<file path="config.mk">
export PLATFORM = asap7
export DESIGN_NAME = alu_selftest
export DESIGN_NICKNAME = d
export VERILOG_FILES = /design/src/rtl/alu_pkg.sv /design/src/rtl/alu_selftest_ref.sv /design/src/rtl/alu_selftest.sv
export SDC_FILE = /design/constraint.sdc
export NUM_CORES = 1
export LEC_CHECK = 0
export BUFFER_PORTS_ARGS = -buffer_cell BUFx2_ASAP7_75t_R
export CORE_MARGIN = 1
export CORE_UTILIZATION = 47
export CORNER = TC
export CTS_CLUSTER_DIAMETER = 10
export DETAILED_ROUTE_END_ITERATION = 10
export GPL_TIMING_DRIVEN = 0
export PLACE_DENSITY_LB_ADDON = 0.12
export SLEW_MARGIN = 25
export SYNTH_ARGS = -nofsm -noshare
export SYNTH_HDL_FRONTEND = slang
export SYNTH_SLANG_ARGS = --single-unit
</file>
<file path="constraint.sdc">
# times in ps, capacitances in fF
create_clock -name clk -period 530 [get_ports clk]
set_input_delay 0 -clock clk [delete_from_list [all_inputs] [get_ports clk]]
set_output_delay 0 -clock clk [all_outputs]
set_load 5 [all_outputs]
</file>
<file path="src/rtl/alu_pkg.sv">
// Shared types and the ALU reference function used by the self-test sequencer
// and by any future scoreboard that needs the same golden ALU behaviour.
package alu_pkg;

    // Widest operand alu_ref evaluates; callers truncate to their own width.
    localparam int ALU_MAX_W = 32;

    typedef enum logic [1:0] {
        ALU_AND = 2'b00,
        ALU_OR  = 2'b01,
        ALU_ADD = 2'b10,
        ALU_SUB = 2'b11
    } alu_op_t;

    typedef enum logic [2:0] {
        ST_IDLE,
        ST_DRIVE,
        ST_WAIT,
        ST_CHECK,
        ST_DONE
    } bist_state_t;

    // Low result bits depend only on low operand bits, so truncating the
    // wide result gives the correct mod-2^WIDTH answer for any WIDTH.
    function automatic logic [ALU_MAX_W-1:0] alu_ref(
        input alu_op_t              op,
        input logic [ALU_MAX_W-1:0] a,
        input logic [ALU_MAX_W-1:0] b
    );
        logic [ALU_MAX_W-1:0] r;
        case (op)
            ALU_AND: r = a & b;
            ALU_OR:  r = a | b;
            ALU_ADD: r = a + b;
            default: r = a + ~b + ALU_MAX_W'(1);
        endcase
        return r;
    endfunction

endpackage

</file>
<file path="src/rtl/alu_selftest_ref.sv">
// Combinational reference ALU: a thin wrapper around alu_pkg::alu_ref.
module alu_ref_model
    import alu_pkg::*;
#(
    parameter int WIDTH = 4
) (
    input  logic [1:0]       op,
    input  logic [WIDTH-1:0] a,
    input  logic [WIDTH-1:0] b,
    output logic [WIDTH-1:0] y
);

    assign y = WIDTH'(alu_ref(alu_op_t'(op), ALU_MAX_W'(a), ALU_MAX_W'(b)));

endmodule

</file>
<file path="src/rtl/alu_selftest.sv">
// Built-in self-test sequencer: sweeps every {op, A, B} through the ALU,
// compares against the reference model and reports pass/fail counts.
module alu_selftest
    import alu_pkg::*;
#(
    parameter int WIDTH  = 4,
    parameter int SETTLE = 1,
    parameter int CNT_W  = 2*WIDTH + 3
) (
    input  logic                 clk,
    input  logic                 rst_n,
    input  logic                 start,
    output logic [WIDTH-1:0]     A_num,
    output logic [WIDTH-1:0]     B_num,
    output logic [1:0]           ALUControl,
    input  logic [WIDTH-1:0]     result,
    output logic                 busy,
    output logic                 done,
    output logic [CNT_W-1:0]     pass_count,
    output logic [CNT_W-1:0]     fail_count,
    output logic                 first_fail_valid,
    output logic [2+3*WIDTH-1:0] first_fail_vec
);

    localparam int IDX_W = 2 + 2*WIDTH;
    localparam int VEC_W = 2 + 3*WIDTH;
    // Settle counter runs 0..SETTLE-1; kept at least one bit wide for SETTLE<=1.
    localparam int SET_W = (SETTLE > 1) ? $clog2(SETTLE) : 1;
    localparam logic [SET_W-1:0] SET_LAST = (SETTLE > 0) ? SET_W'(SETTLE - 1) : '0;

    bist_state_t       state_q, state_d;
    logic [IDX_W-1:0]  idx_q, idx_d;
    logic [SET_W-1:0]  settle_q, settle_d;
    logic [1:0]        op_q, op_d;
    logic [WIDTH-1:0]  a_q, a_d;
    logic [WIDTH-1:0]  b_q, b_d;
    logic [CNT_W-1:0]  pass_q, pass_d;
    logic [CNT_W-1:0]  fail_q, fail_d;
    logic              ffv_q, ffv_d;
    logic [VEC_W-1:0]  ffvec_q, ffvec_d;
    logic              busy_q, busy_d;
    logic              done_q, done_d;
    logic [WIDTH-1:0]  ref_y;

    // Reference is taken from the vector actually on the ALU pins.
    alu_ref_model #(.WIDTH(WIDTH)) u_ref (
        .op (op_q),
        .a  (a_q),
        .b  (b_q),
        .y  (ref_y)
    );

    always_comb begin
        // NOTE: every _d starts as its _q so no path through the case infers a latch.
        state_d  = state_q;
        idx_d    = idx_q;
        settle_d = settle_q;
        op_d     = op_q;
        a_d      = a_q;
        b_d      = b_q;
        pass_d   = pass_q;
        fail_d   = fail_q;
        ffv_d    = ffv_q;
        ffvec_d  = ffvec_q;

        case (state_q)
            ST_IDLE, ST_DONE: begin
                if (start) begin
                    state_d  = ST_DRIVE;
                    idx_d    = '0;
                    settle_d = '0;
                    pass_d   = '0;
                    fail_d   = '0;
                    ffv_d    = 1'b0;
                    ffvec_d  = '0;
                end
            end
            ST_DRIVE: begin
                {op_d, a_d, b_d} = idx_q;
                settle_d         = '0;
                state_d          = (SETTLE == 0) ? ST_CHECK : ST_WAIT;
            end
            ST_WAIT: begin
                if (settle_q == SET_LAST) begin
                    settle_d = '0;
                    state_d  = ST_CHECK;
                end else begin
                    settle_d = settle_q + SET_W'(1);
                end
            end
            ST_CHECK: begin
                if (result == ref_y) begin
                    pass_d = pass_q + CNT_W'(1);
                end else begin
                    fail_d = fail_q + CNT_W'(1);
                    if (!ffv_q) begin
                        ffv_d   = 1'b1;
                        ffvec_d = {op_q, a_q, b_q, result};
                    end
                end
                if (&idx_q) begin
                    state_d = ST_DONE;
                end else begin
                    idx_d   = idx_q + IDX_W'(1);
                    state_d = ST_DRIVE;
                end
            end
            default: state_d = ST_IDLE;
        endcase

        // Status flags are registered copies of where the FSM is heading.
        busy_d = (state_d == ST_DRIVE) || (state_d == ST_WAIT) || (state_d == ST_CHECK);
        done_d = (state_d == ST_DONE);
    end

    // NOTE: sequential state uses non-blocking assignments so every flop samples pre-edge values.
    always_ff @(posedge clk or negedge rst_n) begin
        if (!rst_n) begin
            state_q  <= ST_IDLE;
            idx_q    <= '0;
            settle_q <= '0;
            op_q     <= '0;
            a_q      <= '0;
            b_q      <= '0;
            pass_q   <= '0;
            fail_q   <= '0;
            ffv_q    <= 1'b0;
            ffvec_q  <= '0;
            busy_q   <= 1'b0;
            done_q   <= 1'b0;
        end else begin
            state_q  <= state_d;
            idx_q    <= idx_d;
            settle_q <= settle_d;
            op_q     <= op_d;
            a_q      <= a_d;
            b_q      <= b_d;
            pass_q   <= pass_d;
            fail_q   <= fail_d;
            ffv_q    <= ffv_d;
            ffvec_q  <= ffvec_d;
            busy_q   <= busy_d;
            done_q   <= done_d;
        end
    end

    assign A_num            = a_q;
    assign B_num            = b_q;
    assign ALUControl       = op_q;
    assign busy             = busy_q;
    assign done             = done_q;
    assign pass_count       = pass_q;
    assign fail_count       = fail_q;
    assign first_fail_valid = ffv_q;
    assign first_fail_vec   = ffvec_q;

endmodule

</file>
==> results by group, run 1 <==
Die
  – Core footprint: 123.1 um2
  – Die H: 13.20 um
  – Ports: 56
  – Row Count: 41
  – Starting Density: 47.88%
  – Die width: between 10 and 15 um
  – Die area: about 170 um2

Synthesis
  – Synth Register Bits: ~60
  – Post-synth top cells: INVx1 (63), DFFASRHQNx1 (61), AND3x1 (32)
  – Syn. warnings: 1
  – Ys async rst share: 100.0%
  – Cell accounting for the most synthesized area: DFFASRHQNx1
  – Yosys cell types: between 40 and 50
  – Area share of the largest cell type after synthesis: slightly below 40%
  – Seq/Total Area, Yosys: approximately 39%
  – Area contributors post-synth: DFFASRHQNx1 (39%), AND3x1 (4.7%), INVx1 (4.7%)
  – Syn Inst Count: between 400 and 500
  – Dominant synthesized flop cell: DFFASRHQNx1
  – Most frequent cell after synthesis: INVx1
  – Post-synthesis instance area: 58.96 um2
  – Synth Area per Inst: about 0.14 um2

Route
  – M2 WL: 497 um
  – M3 WL: a little over 600 um
  – Drt wl/cell: 1.921 um
  – Total routed wirelength: between 1000 and 1500 um
  – Initial DRC Count: between 80 and 90
  – Antenna Violating Nets Remaining: 0
  – Via count: roughly 4,400
  – TritonRoute pass-1 iters: 5
  – DRC Markers: 0
  – Via density: approximately 6.8
  – M4 Wirelength: approximately 97 um

Layout
  – Syn-to-layout area delta: 19.95%
  – Non-filler instance count after layout: 646
  – ANT cells: 0
  – Area of the multi-input gates: 30.72 um2
  – Share of cells above drive strength 1: 34.75%
  – Register area: between 20 and 25 um2
  – Number of fill cells: ~730
  – Nets: approximately 570

Worst setup path
  – Critical path capture point type: flip-flop
  – CP peak stage delay: between 70 and 80 ps
  – CP most frequent cell: FAx1
  – Reg2Reg Depth: 10
  – Worst path required time: ~570 ps
  – R2r endpoint: first_fail_vec[2]
  – Worst EP arrival: a little over 500 ps
  – Worst Setup Start Kind: flip-flop
  – Worst r2r src: B_num[1]
  – Worst-path maximum fanout: 9
  – CP Cell Sequence: INVx1 -> FAx1 -> FAx1 -> AO32x1 -> AO221x1 -> BUFx3 -> OR4x1 -> OA21x2 -> BUFx6f -> OAI22x1
  – Reg2Reg Setup Slack: 57 ps
  – Slowest-stage cell, CP: DFFASRHQNx1
  – Setup CP Type: flip-flop to flip-flop

STA
  – # setup viols final: 0
  – Tcrit/Tclk final: 89.22%
  – Number of max-slew violations in the final report: 0
  – Clock Skews: 3.871 ps
  – Relative slew slack: 63.21%
  – F_max: around 2.1 GHz
  – RSZ-0062 raised after global routing: no
  – Slew @ Worst Pin: roughly 120 ps
  – Final Hold Violating Endpoints: 0
  – Min Tclk post-route: between 400 and 500 ps
  – Final setup TNS: 0 ps

Place
  – Placer's final routability congestion estimate: approximately 0.54
  – Post-DP HPWL: approximately 900 um
  – Dpl cells: a little over 600
  – Port bufs: 55

Worst hold path
  – Hold Path Class: input port to flip-flop
  – WHS Path Cells: 6
  – Hold worst-path end: first_fail_vec[0]
  – Hold Path Origin: result[0]

Global route
  – GR Overflow Total: 0
  – GR peak layer: M2
  – First-pass GRT wire length: between 1500 and 2000 um
  – M2 Resource Use GR: 21.03%
  – M4 Use GR: under 10%
  – Number of global-route vias before repair: 4,021
  – GRT M3 Usage: roughly 18%
  – Pin count of the biggest net entering global routing: a little over 60
  – GRT Total Usage: slightly below 9%

Clocking
  – Cts hold-fix bufs: 14
  – Clk buf depth: 2
  – Post-CTS setup buffer count: 0
  – Worst skew pair latency: ~63 ps
  – Number of CTS-inserted buffers: 9
  – CTS root buf: BUFx4
  – Sink Count: between 60 and 70
  – Number of H-tree levels: 3
  – Clk slew on worst S/H paths: ~23 ps
  – CTS tree: done

Outcome
  – Status: complete, no violations

Run
  – Max-cap violations: 0

Pwr
  – Worst VDD drop: just over 5 mV
  – PwrDens: between 10,000 and 15,000 mW/mm2
  – Leakage: 50.93 nW
[report_power, final]
group          leakage [nW]  switching, mW  internal, mW
registers              9.60         0.0587         0.180
logic                  39.5          0.372         0.249
clock network          1.79         0.0578        0.0370
[routing by layer]
layer	share of wire [%]	up-vias
M1	-	1662
M2	40	2449
M3	50	241
M4	7.8	34
M5	2.5	0
M6	0	0
M7	0	-
[through the flow]
step	power [mW]	hold WS [ps]	area, um2	util (%)	setup WS (ps)
global placement	0.8532	39.87	67.99	55.21	62.08
floorplan	0.7475	-21.16	61.59	-	73.90
CTS	0.9567	3.119	70.65	57.38	62.13
global route	0.9907	3.584	70.73	57.44	44.29
finish	0.9540	5.486	70.73	57.44	57.15
detailed placement	0.8604	37.01	68.00	55.22	63.10
[worst max-delay path: cells and delay by family (launching register included)]
kind                     cells  cell delay [ps]
flip-flops                   1               71
buffers and inverters        3               93
AND/OR/NAND/NOR              1               54
adder cells (fa/ha/maj)      2              105
AO/OA/AOI/OAI                4              127
[kinds of logic after synthesis]
group	share of synthesized area [%]
compound gates	23.81
xor+xnor	3.314
fa+ha+maj	1.706
buf+inv	8.605
flops	39.22
other cells	0.07418
simple gates	23.27
[final cells by class]
type	instances	share of cell area (%)
inverters	66	4.143
multi-input cells	268	43.43
clock buffers	9	1.299
plain buffers	22	3.030
clock inverters	7	0.8658
tie cells	61	3.772
flip-flops and latches	61	32.69
well taps	82	3.381
repair buffers	70	7.380
[flip-flops by register name, indices dropped and copies added, names as in the netlist]
signal and cells:
B_num 4, state_q 2, pass_count 11, idx_q 10
first_fail_vec 14, done 1, A_num 4, fail_count 11
first_fail_valid 1, ALUControl 2, busy 1
[how the worst max path moves through the flow]
stage              from           endpoint  slack, ps  cells after the start
5_1_grt        B_num[1]  first_fail_vec[2]         44                     10
6_report       B_num[1]  first_fail_vec[2]         57                     10
4_1_cts        B_num[1]  first_fail_vec[2]         62                     10
2_1_floorplan  B_num[0]  first_fail_vec[0]         74                     11
3_5_place_dp   B_num[1]  first_fail_vec[2]         63                     10
3_3_place_gp   B_num[1]  first_fail_vec[4]         62                     10
[cell usage in the layout (no fill, tap or decap), types with 9 or more instances in the layout]
cell type,netlist,routed
NAND2x1,27,27
OAI22x1,16,16
INVx1,63,63
OAI21x1,11,11
BUFx4,0,9
BUFx2,13,81
TIEHIx1,1,61
AO21x1,14,14
DFFASRHQNx1,61,61
OA21x2,21,21
NOR2x1,18,18
OR3x1,26,26
OR4x1,9,9
AND3x1,32,32
XOR2x2,9,9
AND2x2,16,16
Note: power is estimated with default switching activity, not from simulation.
==> run 2, diff against run 1 <==
--- a/config.mk
+++ b/config.mk
@@ -6,6 +6,7 @@
 export NUM_CORES = 1
 export LEC_CHECK = 0
 export BUFFER_PORTS_ARGS = -buffer_cell BUFx2_ASAP7_75t_R
+export CORE_ASPECT_RATIO = 2
 export CORE_MARGIN = 1
 export CORE_UTILIZATION = 47
 export CORNER = TC
==> results by group, run 2 (same netlist as run 1, synthesis figures left out) <==
Route
  – Total routed wirelength: 1294 um (+4.3%)
  – Via density: 6.495 (-4.3%)
  – Via count: 4,410 (+0.55%)
  – Antenna Violating Nets Remaining: 0 (unchanged)
  – Drt wl/cell: 1.906 um (-0.80%)
  – TritonRoute pass-1 iters: 4 (-1)
  – Initial DRC Count: 80 (-7.0%)
  – DRC Markers: 0 (unchanged)

Layout
  – Number of fill cells: 702 (-3.3%)
  – Syn-to-layout area delta: 21.64%
  – Max reg flops: 14 (unchanged)
  – Most common cell after layout, fill and taps aside: BUFx2
  – Final Cell Area: 71.72 um2 (+1.4%)
  – ANT cells: 0 (unchanged)
  – Nets: 568 (-0.18%)
  – Commonest cells after routing, fill and taps aside: BUFx2 (81), INVx1 (63), DFFASRHQNx1 (61), TIEHIx1 (61), AND3x1 (32)
  – Share of cells above drive strength 1: 34.64% (-0.12 points)
  – Non-filler instance count after layout: 679 (+5.1%)

STA
  – Slew @ Worst Pin: 98.46 ps (-19.27 ps)
  – # setup viols final: 0 (unchanged)
  – Tcrit/Tclk final: 90.84% (+1.6 points)
  – Final Hold Violating Endpoints: 0 (unchanged)
  – Number of max-slew violations in the final report: 0 (unchanged)
  – Final setup margin: 48.57 ps (-8.576 ps)
  – RSZ-0062 raised after global routing: no
  – Relative slew slack: 69.23% (+6.0 points)
  – F_max: 2.077 GHz (-1.8%)
  – Min Tclk post-route: 481.4 ps (+8.576 ps)
  – Clock Skews: 4.686 ps (+0.8157 ps)
  – Final setup TNS: 0 ps (unchanged)

Place
  – Port bufs: 55 (unchanged)
  – Dpl cells: 649 (+5.5%)
  – Placer's final routability congestion estimate: 0.5457 (+1.5%)
  – Place WS: 54.93 ps (-8.177 ps)
  – Post-DP HPWL: 979.3 um (+8.5%)
  – Area after DPL: 68.99 um2 (+1.5%)

Die
  – Row Count: 58 (+41%)
  – Core footprint: 123.5 um2 (+0.26%)
  – Die width: 9.919 um (-25%)
  – Starting Density: 47.76% (-0.12 points)
  – Die H: 17.84 um (+35%)
  – Ports: 56 (unchanged)
  – Die area: 176.9 um2 (+1.5%)

Global route
  – Number of global-route vias before repair: 4,235 (+5.3%)
  – Pin count of the biggest net entering global routing: 62 (unchanged)
  – First-pass GRT wire length: 2054 um (+3.6%)
  – GR Overflow Total: 0 (unchanged)
  – GRT Total Usage: 9.117% (+0.27 points)

Clocking
  – CTS tree: done
  – Clk buf depth: 2 (unchanged)
  – CTS root buf: BUFx4
  – Sink Count: 61 (unchanged)
  – Post-CTS setup buffer count: 0 (unchanged)
  – Number of CTS-inserted buffers: 9 (unchanged)
  – Number of H-tree levels: 3 (unchanged)
  – Worst skew pair latency: 64 ps (about the same)
  – Clk slew on worst S/H paths: 22 ps (about the same)

Pwr
  – Leakage: 50.98 nW (+0.10%)
  – Total Power: 0.9602 mW (+0.65%)
  – Worst VDD drop: 3.250 mV (-37%)
  – PwrDens: 13,390 mW/mm2 (-0.74%)

Worst setup path
  – Setup CP Type: flip-flop to flip-flop
  – Worst EP arrival: 524 ps (+8 ps)
  – Critical path capture point type: flip-flop
  – Worst Setup Start Kind: flip-flop
  – Worst path required time: 573 ps (about the same)
  – Worst-path maximum fanout: 9 (unchanged)
  – Reg2Reg Depth: 10 (unchanged)
  – Reg2Reg Setup Slack: 49 ps (-9 ps)

Worst hold path
  – WHS Path Cells: 6 (unchanged)
  – Hold Path Class: input port to flip-flop

Outcome
  – Status: complete, no violations

Run
  – Max-cap violations: 0 (unchanged)
==> run 2: changes by cell type in the layout (fill, tap and decap cells not counted), sizes merged <==
cell / change
INV: -2
BUF: +1
==> run 2: layer usage <==
| metal | vias to the layer above | GRT usage (%) | share of wire (%) | routed length [um] |
|---|---|---|---|---|
| M1 | 1658 | - | - | - |
| M2 | 2479 | 16.52 | 32 | 413 |
| M3 | 228 | 21.92 | 57 | 744 |
| M4 | 45 | 2.410 | 7.2 | 93 |
| M5 | 0 | 2.905 | 3.3 | 43 |
| M6 | 0 | 0 | 0 | 0 |
| M7 | - | 0 | 0 | 0 |
==> run 2: final cells by class <==
type                    instances  area (um2)  share of cell area, %
well taps                     116       3.383                  4.716
tie cells                      61       2.668                  3.720
inverters                      66       2.931                  4.086
plain buffers                  22       2.143                  2.988
clock buffers                  11       1.196                  1.667
flip-flops and latches         61       23.12                  32.24
clock inverters                 5      0.4082                 0.5692
repair buffers                 69       5.147                  7.176
multi-input cells             268       30.72                  42.83
==> run 2: critical path, stage by stage (launching register included) <==
cell and delay [ps]:
DFFASRHQNx1 73, INVx1 45, FAx1 42, FAx1 67, AO32x1 45, AO221x1 33, BUFx3 24, OR4x1 54
OA21x2 33, BUFx6f 23, OAI22x1 15
==> run 2: power breakdown <==
part | total [mW] | switching [mW] | internal, mW
combinational | 0.623 | 0.374 | 0.249
clock | 0.0983 | 0.0539 | 0.0444
sequential | 0.239 | 0.0586 | 0.180
total | 0.960 | 0.487 | 0.473
==> run 2: what timing repair did <==
action                                 CTS  global route
setup endpoints to repair                0             0
endpoints found under the hold margin   67             0
hold buffers                            14             0
==> run 2: path summary, 6_finish.rpt <==
path / startpoint / to
setup / recovery: B_num[1] / first_fail_vec[12]
hold / removal: result[0] / first_fail_vec[0]
setup reg to reg: B_num[1] / first_fail_vec[12]
hold reg to reg: first_fail_vec[1] / first_fail_vec[1]
max in group asynchronous: rst_n / pass_count[7]
min in group asynchronous: rst_n / first_fail_vec[10]
==> run 2: stage by stage <==
stage / util, % / hold WS, ps
floorplan: - / -21.16
global placement: 55.87 / 39.57
detailed placement: 55.88 / 39.01
CTS: 58.09 / 3.659
global route: 58.09 / 4.471
finish: 58.09 / 5.305
==> run 3, diff against run 2 <==
--- a/config.mk
+++ b/config.mk
@@ -17,4 +17,6 @@
 export SLEW_MARGIN = 25
 export SYNTH_ARGS = -nofsm -noshare
 export SYNTH_HDL_FRONTEND = slang
+export SYNTH_HIERARCHICAL = 1
+export SYNTH_MINIMUM_KEEP_SIZE = 0
 export SYNTH_SLANG_ARGS = --single-unit
==> constraint.sdc (replaced) <==
# times in ps, capacitances in fF
create_clock -name clk -period 530 [get_ports clk]
set_input_delay 0 -clock clk [delete_from_list [all_inputs] [get_ports clk]]
set_output_delay 0 -clock clk [all_outputs]
set_load 0.5 [all_outputs]
==> results by group, run 3 <==
Outcome
  – Status: complete, no violations

Worst hold path
  – Hold Path Class: input port to flip-flop
  – Hold worst-path end: first_fail_vec[0]
  – Hold Path Origin: result[0]
  – WHS Path Cells: 5 (-1)

STA
  – Relative slew slack: 65.14% (-4.1 points)
  – F_max: 1.952 GHz (-6.0%)
  – Tcrit/Tclk final: 96.66% (+5.8 points)
  – Slew @ Worst Pin: 111.6 ps (+13.10 ps)
  – Min Tclk post-route: 512.3 ps (+30.85 ps)
  – RSZ-0062 raised after global routing: no
  – Final setup TNS: 0 ps (unchanged)
  – Clock Skews: 3.627 ps (-1.059 ps)
  – Number of max-slew violations in the final report: 0 (unchanged)
  – # setup viols final: 0 (unchanged)
  – Final Hold Violating Endpoints: 0 (unchanged)

Layout
  – Commonest cells after routing, fill and taps aside: BUFx2 (81), INVx1 (64), DFFASRHQNx1 (61), TIEHIx1 (61), AO21x1 (34)
  – Number of fill cells: 598 (-15%)
  – ANT cells: 0 (unchanged)
  – Final design utilization: 61.41% (+3.3 points)
  – Syn-to-layout area delta: 26.70%
  – Most common cell after layout, fill and taps aside: BUFx2
  – Share of cells above drive strength 1: 33.59% (-1.0 points)
  – Max reg flops: 14 (unchanged)
  – Nets: 526 (-7.4%)

Worst setup path
  – Worst r2r src: A_num[0]
  – Reg2Reg Setup Slack: 18 ps (-31 ps)
  – Slowest-stage cell, CP: DFFASRHQNx1
  – R2r endpoint: first_fail_vec[11]
  – CP Cell Sequence: INVx2 -> BUFx3 -> AND2x2 -> FAx1 -> XNOR2x2 -> AO21x1 -> AO21x1 -> OA211x2 -> XOR2x2 -> OR4x1 -> BUFx4f -> NAND2x2 -> OA21x2 -> BUFx3 -> AO21x1
  – CP peak stage delay: 61 ps (-12 ps)
  – Worst EP arrival: 558 ps (+34 ps)
  – Reg2Reg Depth: 15 (+5)
  – Worst Setup Start Kind: flip-flop
  – Critical path capture point type: flip-flop
  – Worst path required time: 576 ps (+3 ps)
  – Kind of cell adding the most delay to the critical path: compound AO/OA/AOI/OAI gates
  – Setup CP Type: flip-flop to flip-flop
  – CP most frequent cell: AO21x1
  – Worst-path maximum fanout: 10 (+1)
  – Buf+Inv Stages, Crit Path: 4 (+1)

Place
  – Port bufs: 55 (unchanged)
  – Placer's final routability congestion estimate: 0.5467 (+0.18%)
  – Post-DP HPWL: 784.8 um (-20%)

Synthesis
  – Yosys cell types: 34 (-17%)
  – Synth Area per Inst: 0.1367 um2 (-3.1%)
  – Area contributors post-synth: DFFASRHQNx1 (46%), AO21x1 (5.9%), INVx1 (5.9%)
  – Post-synth top cells: INVx1 (68), DFFASRHQNx1 (61), AO21x1 (34)
  – Syn. warnings: 33 (+32)
  – Cell accounting for the most synthesized area: DFFASRHQNx1
  – Seq/Total Area, Yosys: 46.08% (+6.9 points)
  – Ys async rst share: 100.0% (unchanged)
  – Most frequent cell after synthesis: INVx1
  – Syn Inst Count: 367 (-12%)
  – Synth Register Bits: 61 (unchanged)
  – Area share of the largest cell type after synthesis: 46.08% (+6.9 points)
  – Post-synthesis instance area: 50.18 um2 (-15%)
  – Dominant synthesized flop cell: DFFASRHQNx1

Clocking
  – CTS root buf: BUFx4
  – CTS tree: done
  – Clk buf depth: 2 (unchanged)
  – Clk slew on worst S/H paths: 22 ps (about the same)
  – Number of CTS-inserted buffers: 9 (unchanged)
  – Worst skew pair latency: 62 ps (-2 ps)
  – Number of H-tree levels: 3 (unchanged)
  – Sink Count: 61 (unchanged)

Die
  – Core footprint: 103.5 um2 (-16%)
  – Die area: 154.6 um2 (-13%)
  – Ports: 56 (unchanged)
  – Starting Density: 48.46% (+0.71 points)
  – Row Count: 53 (-8.6%)
  – Die H: 16.61 um (-6.9%)
  – Die width: 9.306 um (-6.2%)

Pwr
  – Leakage: 44.48 nW (-13%)
  – Worst VDD drop: 2.498 mV (-23%)
  – PwrDens: 11,700 mW/mm2 (-13%)

Route
  – Total routed wirelength: 1037 um (-20%)
  – TritonRoute pass-1 iters: 4 (unchanged)
  – Drt wl/cell: 1.654 um (-13%)
  – Via density: 6.041 (-7.0%)
  – Initial DRC Count: 36 (-55%)
  – Antenna Violating Nets Remaining: 0 (unchanged)
  – DRC Markers: 0 (unchanged)
  – Via count: 3,788 (-14%)

Run
  – Max-cap violations: 0 (unchanged)

Global route
  – Pin count of the biggest net entering global routing: 62 (unchanged)
  – GRT Total Usage: 8.486% (-0.63 points)
  – Number of global-route vias before repair: 3,638 (-14%)
  – First-pass GRT wire length: 1689 um (-18%)
  – GR Overflow Total: 0 (unchanged)
run 3: per-stage QoR:
step	std cells	hold WS [ps]	worst slack, ps	total power, mW	cell area (um2)
detailed placement	588	34.27	-27.81	0.6317	59.92
finish	627	6.215	17.72	0.7441	63.58
floorplan	427	-21.16	23.30	0.5498	52.81
CTS	621	3.690	3.207	0.7347	62.96
global placement	588	36.16	-20.11	0.6262	59.91
global route	627	4.840	3.999	0.7755	63.58
run 3: how the worst max path moves through the flow:
stage / slack (ps) / cells past startpoint / to / from
after global routing: 4 / 15 / first_fail_vec[4] / B_num[1]
after floorplan: 23 / 16 / pass_count[7] / A_num[0]
final: 18 / 15 / first_fail_vec[11] / A_num[0]
after detailed placement: -28 / 16 / first_fail_vec[11] / A_num[0]
after CTS: 3 / 15 / first_fail_vec[11] / B_num[1]
after global placement: -20 / 16 / pass_count[7] / A_num[0]
run 3: layout make-up:
| type | instances | area [um2] | area share [%] |
|---|---|---|---|
| inverters | 69 | 3.120 | 4.907 |
| well taps | 106 | 3.091 | 4.861 |
| clock inverters | 5 | 0.4082 | 0.6421 |
| plain buffers | 16 | 1.298 | 2.041 |
| multi-input cells | 219 | 22.63 | 35.59 |
| clock buffers | 11 | 1.196 | 1.880 |
| repair buffers | 79 | 6.051 | 9.516 |
| tie cells | 61 | 2.668 | 4.196 |
| flip-flops and latches | 61 | 23.12 | 36.37 |
run 3: worst reg2reg max path, stage by stage, from the launching register on:
cell and delay (ps):
DFFASRHQNx1 61, INVx2 11, BUFx3 25, AND2x2 26
FAx1 35, XNOR2x2 46, AO21x1 21, AO21x1 20
OA211x2 38, XOR2x2 27, OR4x1 45, BUFx4f 34
NAND2x2 23, OA21x2 34, BUFx3 29, AO21x1 24
run 3: cell families after synthesis:
kind of cell / synth area share, %
buf+inv: 8.745
fa+ha+maj: 1.743
other cells: 0.08716
compound gates: 20.89
flops: 46.08
simple gates: 19.55
xor+xnor: 2.905
run 3: per-layer routing:
| metal | part of all wire, % | vias to the layer above | wire length (um) | track usage [%] |
|---|---|---|---|---|
| M1 | - | 1456 | - | - |
| M7 | 0 | - | 0 | 0 |
| M2 | 31 | 2111 | 326 | 15.23 |
| M3 | 58 | 176 | 604 | 19.70 |
| M5 | 4.3 | 0 | 45 | 3.339 |
| M6 | 0 | 0 | 0 | 0 |
| M4 | 5.9 | 45 | 61 | 2.668 |
run 3: report_power, final:
| part | internal (mW) | switching, mW |
|---|---|---|
| clock network | 0.0443 | 0.0532 |
| logic | 0.222 | 0.232 |
| registers | 0.164 | 0.0290 |
| total | 0.430 | 0.314 |
run 3: what timing repair did:
action	4_1_cts	5_1_grt
pin swaps	1	1
setup buffers	2	6
hold endpoints to repair	67	1
setup endpoints to repair	34	20
hold buffers	15	1
